[config.mk]
export PLATFORM = asap7
export DESIGN_NAME = inv_mix_columns_seq
export DESIGN_NICKNAME = d
export VERILOG_FILES = /design/src/rtl/inv_mix_columns_seq.sv
export SDC_FILE = /design/constraint.sdc
export NUM_CORES = 1
export LEC_CHECK = 0
export ABC_AREA = 1
export BUFFER_PORTS_ARGS = -buffer_cell BUFx4_ASAP7_75t_R
export CAP_MARGIN = 0
export CORE_MARGIN = 2.5
export CORE_UTILIZATION = 45
export CORNER = BC
export CTS_CLUSTER_DIAMETER = 5
export CTS_CLUSTER_SIZE = 30
export DETAILED_ROUTE_END_ITERATION = 6
export GPL_ROUTABILITY_DRIVEN = 0
export HOLD_SLACK_MARGIN = 8.0
export PLACE_DENSITY = 0.69
export RECOVER_POWER = 25
export SYNTH_ARGS = -nofsm -noshare
export SYNTH_HDL_FRONTEND = slang
export SYNTH_SLANG_ARGS = --single-unit
[constraint.sdc]
# times in ps, capacitances in fF
create_clock -name clk -period 420 [get_ports clk]
set_input_delay 42 -clock clk [delete_from_list [all_inputs] [get_ports clk]]
set_output_delay 42 -clock clk [all_outputs]
set_load 0.5 [all_outputs]
[src/rtl/inv_mix_columns_seq.sv]
// inv_mix_columns_seq
//   Sequential AES InvMixColumns. A 128-bit state is latched as four 32-bit
//   columns. The columns are then transformed in place, COLS_PER_CYCLE columns
//   per clock, by the inverse MixColumns matrix {0e,0b,0d,09}. The finished
//   state is held until the downstream side takes it.
//
// Handshake: a transfer happens on a rising edge where valid && ready are both
//   high. The producer holds valid and data until that edge. ready never
//   depends on valid. Here in_ready depends only on the FSM state, and
//   out_valid and result_a* come straight from flops.
//
// Ports
//   clk                   system clock, rising edge
//   rst                   synchronous active-high reset
//   in_valid / in_ready   input handshake
//   in_a0..in_a3          input columns; [31:24] = row 0, [7:0] = row 3
//   out_valid / out_ready output handshake
//   result_a0..result_a3  output columns, same byte order; valid only in DONE
module inv_mix_columns_seq #(
  parameter int COLS_PER_CYCLE = 1
) (
  input  logic        clk,
  input  logic        rst,
  input  logic        in_valid,
  output logic        in_ready,
  input  logic [31:0] in_a0,
  input  logic [31:0] in_a1,
  input  logic [31:0] in_a2,
  input  logic [31:0] in_a3,
  output logic        out_valid,
  input  logic        out_ready,
  output logic [31:0] result_a0,
  output logic [31:0] result_a1,
  output logic [31:0] result_a2,
  output logic [31:0] result_a3
);

  generate
    if (!(COLS_PER_CYCLE == 1 || COLS_PER_CYCLE == 2 || COLS_PER_CYCLE == 4)) begin : g_bad_cols
      $error("inv_mix_columns_seq: COLS_PER_CYCLE must be 1, 2 or 4");
    end
  endgenerate

  localparam logic [1:0] S_IDLE = 2'd0;
  localparam logic [1:0] S_BUSY = 2'd1;
  localparam logic [1:0] S_DONE = 2'd2;

  // For COLS_PER_CYCLE=4 the step truncates to 0. With one group per state
  // the index never moves off column 0.
  localparam logic [1:0] COL_STEP = 2'(COLS_PER_CYCLE);
  // This is the first column of the final group. Once it has been processed,
  // every column is done.
  localparam logic [1:0] LAST_IDX = 2'(4 - COLS_PER_CYCLE);

  logic [1:0]  state_q, state_d;
  logic [1:0]  col_idx_q, col_idx_d;
  logic [31:0] cols_q [4];
  logic [31:0] cols_d [4];

  // GF(2^8) doubling modulo x^8+x^4+x^3+x+1.
  function automatic logic [7:0] xtime(input logic [7:0] x);
    return {x[6:0], 1'b0} ^ (x[7] ? 8'h1B : 8'h00);
  endfunction

  // Applies the inverse MixColumns matrix to one column. Row 0 is in the top
  // byte. The x9, xb, xd and xe products are built from a shared
  // x2/x4/x8 doubling chain.
  function automatic logic [31:0] inv_col(input logic [31:0] c);
    logic [7:0] s  [4];
    logic [7:0] m9 [4];
    logic [7:0] mb [4];
    logic [7:0] md [4];
    logic [7:0] me [4];
    logic [7:0] x2, x4, x8;
    for (int i = 0; i < 4; i++) begin
      s[i]  = c[31 - 8*i -: 8];
      x2    = xtime(s[i]);
      x4    = xtime(x2);
      x8    = xtime(x4);
      m9[i] = x8 ^ s[i];
      mb[i] = x8 ^ x2 ^ s[i];
      md[i] = x8 ^ x4 ^ s[i];
      me[i] = x8 ^ x4 ^ x2;
    end
    return {me[0] ^ mb[1] ^ md[2] ^ m9[3],
            m9[0] ^ me[1] ^ mb[2] ^ md[3],
            md[0] ^ m9[1] ^ me[2] ^ mb[3],
            mb[0] ^ md[1] ^ m9[2] ^ me[3]};
  endfunction

  always_comb begin
    state_d   = state_q;
    col_idx_d = col_idx_q;
    cols_d    = cols_q;
    case (state_q)
      S_IDLE: begin
        if (in_valid) begin
          cols_d    = '{in_a0, in_a1, in_a2, in_a3};
          col_idx_d = 2'd0;
          state_d   = S_BUSY;
        end
      end
      S_BUSY: begin
        // The index sum is 2 bits wide, so it wraps modulo 4.
        for (int g = 0; g < COLS_PER_CYCLE; g++) begin
          cols_d[col_idx_q + 2'(g)] = inv_col(cols_q[col_idx_q + 2'(g)]);
        end
        col_idx_d = col_idx_q + COL_STEP;
        if (col_idx_q == LAST_IDX) begin
          state_d = S_DONE;
        end
      end
      S_DONE: begin
        if (out_ready) begin
          state_d = S_IDLE;
        end
      end
      default: state_d = S_IDLE;
    endcase
  end

  always_ff @(posedge clk) begin
    if (rst) begin
      state_q   <= S_IDLE;
      col_idx_q <= 2'd0;
      cols_q    <= '{default: '0};
    end else begin
      state_q   <= state_d;
      col_idx_q <= col_idx_d;
      cols_q    <= cols_d;
    end
  end

  assign in_ready  = (state_q == S_IDLE);
  assign out_valid = (state_q == S_DONE);
  assign result_a0 = cols_q[0];
  assign result_a1 = cols_q[1];
  assign result_a2 = cols_q[2];
  assign result_a3 = cols_q[3];

endmodule

== Word level (Yosys, flattened, before mapping) ==
Index checks and enable logic that the tools add are counted.
Operators by class
  reduce and logical (&&, ||, !) cells: 5
  shifts and indexed selects: 0
  order comparisons: 2
  div/mod/pow operators: 0
  bitwise gates (word level): 49
  $add $sub $neg: 1
  eq/ne operators: 6
  $mul: 0
  muxes and demuxes: 26
Operators by type and width (number)
  $xor 8x8->8: 36
  $pmux 128 s2: 1
  $bwmux 128: 1
  $mux 128: 1
  $mux 32: 3
  $xor 8x5->8: 12
  $bmux 32 s2: 1
  $demux 32 s2: 1
  $mux 5: 12
  $mux 2: 4
  $pmux 2 s3: 1
  $eq 2x2->1 const B: 2
  $ne 2x2->1 const B: 2
  $pmux 2 s2: 1
  $ge 3x3->1 const B: 1
  $lt 3x1->1 const B: 1
  $not 2->3: 1
  $reduce_and 3->1: 1
  $add 2x1->2 const B: 1
  $eq 2x1->1 const B: 1
  $logic_not 2->1: 1
  $ne 2x1->1 const B: 1
  $reduce_and 2->1: 1
  $reduce_bool 2->1: 1
  $logic_and 1x1->1: 1
Word-level totals
  output and inout bits: 130
  bits in latches: 0
  memories: 0
  RAM bits: 0
  bits in registers: 132
  bits of input ports: 132
  memory bits (read-only): 0

== Depth between registers and ports, before layout ==
  depth in word-level cells: 17
  gate-level depth with buffers: 18
  depth with buffers taken out: 16

== Worst setup path after synthesis ==
OpenSTA, ideal clock, no wires.
  kind: reg2reg
  start point: register col_idx_q[0]
  end point: register cols_q, in the netlist result_a1[19]
  setup slack: 102.0 ps
  data required time: 404.6 ps
  arrival time: 302.6 ps
  buffers on the path: 2
  stages on the path, launching flop included: 16
  path through: DFFHQNx1 BUFx12f INVx8 BUFx12f NAND2x1 OAI22x1 NOR2x2 XOR2x2 NOR2x1 NOR2x1 NAND2x1 AOI21x1 NOR2x1 XOR2x2 NAND2x1 AOI21x1
Between the ends
  longest elaborated chain between the ends: 15
  elaborated cells on any way between the ends: 43
  those cells by class: order compare (2); mux (17); bitwise (23); reduce/logical (1)
RTL lines
  from (decl): RTL line 56  | logic [1:0] col_idx_q, col_idx_d;
  from (signal assigned): RTL line 129  | col_idx_q <= col_idx_d;
  $not 2->3 (implied by the code) *: RTL line 106  | cols_d[col_idx_q + 2'(g)] = inv_col(cols_q[col_idx_q + 2'(g)]);
  $bmux 32 s2: RTL line 106
  $mux 32 (implied by the code) (2 in series): RTL line 106
  $mux 5 or $xor 8x5->8 (tied branches): RTL line 62  | return {x[6:0], 1'b0} ^ (x[7] ? 8'h1B : 8'h00);
  $xor 8x5->8: RTL line 62
  $xor 8x5->8 or $mux 5 (tied branches): RTL line 62
  $xor 8x5->8: RTL line 62
  $xor 8x8->8 (2 in series): RTL line 83  | me[i] = x8 ^ x4 ^ x2;
  $xor 8x8->8 (3 in series): RTL line 86  | m9[0] ^ me[1] ^ mb[2] ^ md[3],
  $bwmux 128 *: RTL line 106
  $pmux 128 s2 *: RTL line 95  | case (state_q)
  to (signal assigned): RTL line 130  | cols_q <= cols_d;
  to (decl): RTL line 57  | logic [31:0] cols_q [4];
Every way passes the cells marked *; elsewhere a longest branch is shown, timed or not. The select of a mux whose other input is x is not followed.
A chain may end at the register's enable or synchronous reset.

== Final worst setup path ==
  start point: register col_idx_q[0]
  end point: register cols_q, in the netlist result_a3[4]
Between the ends
  longest elaborated chain between the ends: 15
  elaborated cells on any way between the ends: 44
  those cells by class: order compare (2); mux (18); bitwise (23); reduce/logical (1)
RTL lines
  $not 2->3 (implied by the code) *: RTL line 106
  $bmux 32 s2: RTL line 106
  $mux 32 (implied by the code) (2 in series): RTL line 106
  $xor 8x5->8: RTL line 62
  $mux 5 or $xor 8x5->8 (tied branches): RTL line 62
  $xor 8x5->8 or $mux 5 (tied branches): RTL line 62
  $xor 8x5->8: RTL line 62
  $xor 8x8->8, on equally long branches (2 in series): RTL line 81, 82
  $xor 8x8->8 (3 in series): RTL line 88  | mb[0] ^ md[1] ^ m9[2] ^ me[3]};
  $bwmux 128 *: RTL line 106
  $pmux 128 s2 *: RTL line 95
Marked as above.

==> flow_metrics.tcl <==
set metrics [dict create \
    status "complete, but fails checks" \
    violations "max-slew violations" \
    slowest_stage "DFFHQNx2" \
    r2r_start "col_idx_q[0]" \
    numCtsBuffers 17 \
    dp_hpwl_um 4840 \
    ctsHoldBuffers 119 \
    layout-drive-gt1-share 0.402 \
    synth_fp_nets 1688 \
    dieArea_um2 656 \
    worstHoldPathType "in2reg" \
    finalCritPeriodShare 0.932 \
    crit_buf_inv 2 \
    slew_viol_final 13 \
    grtUsageTotal 0.111 \
    grt_remaining_overflow 0 \
    drc 0 \
    ys_ff_latch 132 \
    ys_top_cells_by_area "DFFHQNx1, XOR2x2, AOI21x1" \
    insertion_delay_ps 69 \
    cts_root_buffer "BUFx4" \
    grt_pass1_vias 13936 \
    grt_pass1_wl_um 8860 \
    cts_tree "built" \
    synth_cell_type_count 35 \
    synth.top_cell.area_share 0.201 \
    relSlewSlack -0.0219 \
    num_vias 16117 \
    worstHoldStart "in_a2[28]" \
    nNetsFinal 2043 \
    async_flop_share 0 \
    synthFlopType "DFFHQNx1" \
    slowest_delay_ps 58 \
    cts.sinks 132 \
    critPathKind "reg2reg" \
    yosys_warnings 1 \
    crit_start "col_idx_q[0]" \
    synthCells 1556 \
    syn_area_um2 191 \
    setup_viol 0 \
    antenna_left 0 \
    fin_setup_tns_ps 0 \
    rows 75 \
    vias_per_cell 7.77 \
    cp.arrival_ps 441 \
    areaGrowthSynthToFinish_pct 21.5 \
    portBuffers 261 \
    start_kind "flip-flop" \
    yosysTopAreaCell "DFFHQNx1" \
    clk_pin_slew_ps 12 \
    wire_per_inst_um 3.00 \
    cp_common_cell "NOR2x1" \
    worst_setup_path_end_kind "flip-flop" \
    crit_family "simple AND/OR/NAND/NOR gates" \
    crit_fanout 21 \
    multi_input_area_um2 136 \
    fillers 2082 \
    seq_area_um2 38.5 \
    drtIter0Drc 172 \
    post_cts.repair.setup_buffers 0 \
    skew_ps 6.84 \
    wl_um 6230 \
    drtPass1Iterations 4 \
    max_cap_viol_count 0 \
    ctsResizeCount 0 \
    core_um2 416 \
    hold_violations 0 \
    start_util 0.460 \
    clk_path_buf_depth 2 \
    synth_area_per_cell_um2 0.123 \
    crit_chain "BUFx3 > NOR2x1 > AO21x1 > AOI21x1 > NOR2x1 > OAI21x1 > NAND2x2 > NAND2x1 > AOI21x1 > NOR2x1 > INVx1 > NOR2x1 > OAI21x1 > AOI21x1" \
    htreeDepth 4 \
    finalCriticalPeriod_ps 391 \
    die_h_um 25.6 \
    tightest_slew_ps 327 \
    max_freq_ghz 2.56 \
    io_pins 262 \
    cp.required_ps 470 \
    synth_seq_area_share 0.201 \
    fp.dieW_um 25.6 \
    grt_setup_unrepaired "no" \
    grt_max_degree 65 \
    num_antenna_cells 0 \
]
-- worst register-to-register path: cells and delay by family (launching register included) --
kind / cells / stage delay, ps
AOI/OAI and AO/OA: 6 / 125
buffers and inverters: 2 / 58
DFF: 1 / 58
and+or+nand+nor: 6 / 135
-- routing by layer --
metal	global-route usage	routed length, um	up-vias
M1	-	-	5809
M2	0.252	2220	8806
M3	0.219	2930	1246
M4	0.0364	765	252
M5	0.0333	316	4
M6	0	0	0
M7	0	0	-
-- registers in the layout, indices dropped and copies added, names as in the netlist --
register	cells
result_a3	32
col_idx_q	2
result_a1	32
result_a0	32
result_a2	32
state_q	2
-- synthesized netlist by cell type (2+ instances only) --
master,instances
XOR2x2,187
INVx1,179
AOI21x1,166
NAND2x1,152
NOR2x1,140
DFFHQNx1,132
OAI21x1,114
AO21x1,71
AOI22x1,67
BUFx2,56
AND2x2,46
AND3x1,39
AO32x1,33
NAND3x1,33
NAND2x2,26
XNOR2x2,21
OA21x2,15
BUFx6f,9
NOR2x2,9
NOR3x1,9
INVx2,8
OAI22x1,8
XOR2x1,8
BUFx12f,6
BUFx4f,5
BUFx5,4
AO22x1,2
BUFx3,2
INVx3,2
OA211x2,2
-- logic make-up after synthesis --
logic type,share of synthesized area
buffers and inverters,0.0883
and+or+nand+nor,0.237
DFF,0.201
xor gates and xnor gates,0.182
AOI/OAI and AO/OA,0.291
-- per-stage QoR --
stage,worst slack [ps],instances,util,cell area [um2],hold WS (ps)
after global routing,19.3,2074,0.559,232,8.01
after global placement,40.5,1904,0.520,216,45.2
after CTS,33.6,2055,0.556,231,8.01
after detailed placement,38.3,1904,0.520,216,45.3
final,28.6,2074,0.559,232,11.3
after floorplan,102,1556,-,191,44.4
-- final cells by class --
type | count | area share
clock buffer | 26 | 0.0245
timing repair buffer | 418 | 0.166
sequential | 132 | 0.166
clock inverter | 6 | 0.00232
inverter | 191 | 0.0374
multi-input combinational | 1151 | 0.585
tap | 150 | 0.0188
-- cell usage in the layout (no fill, tap or decap), drive strengths merged, types with 34 or more instances in the layout --
cell,netlist,layout
AND2,47,47
AND3,39,39
AO21,71,71
AOI21,166,166
AOI22,67,67
BUF,82,444
DFFHQN,132,132
INV,191,197
NAND2,178,178
NAND3,34,34
NOR2,149,149
OAI21,114,114
XOR2,195,195
-- worst paths after layout --
path | end | slack (ps) | cells past startpoint
max | result_a3[4] | 29 | 14
min | result_a2[28] | 11 | 4
max reg2reg | result_a3[4] | 29 | 14
min reg2reg | result_a3[8] | 46 | 2
Power is not shown: default switching activity piles up to over one toggle a cycle in this logic, so the estimate is an artifact.
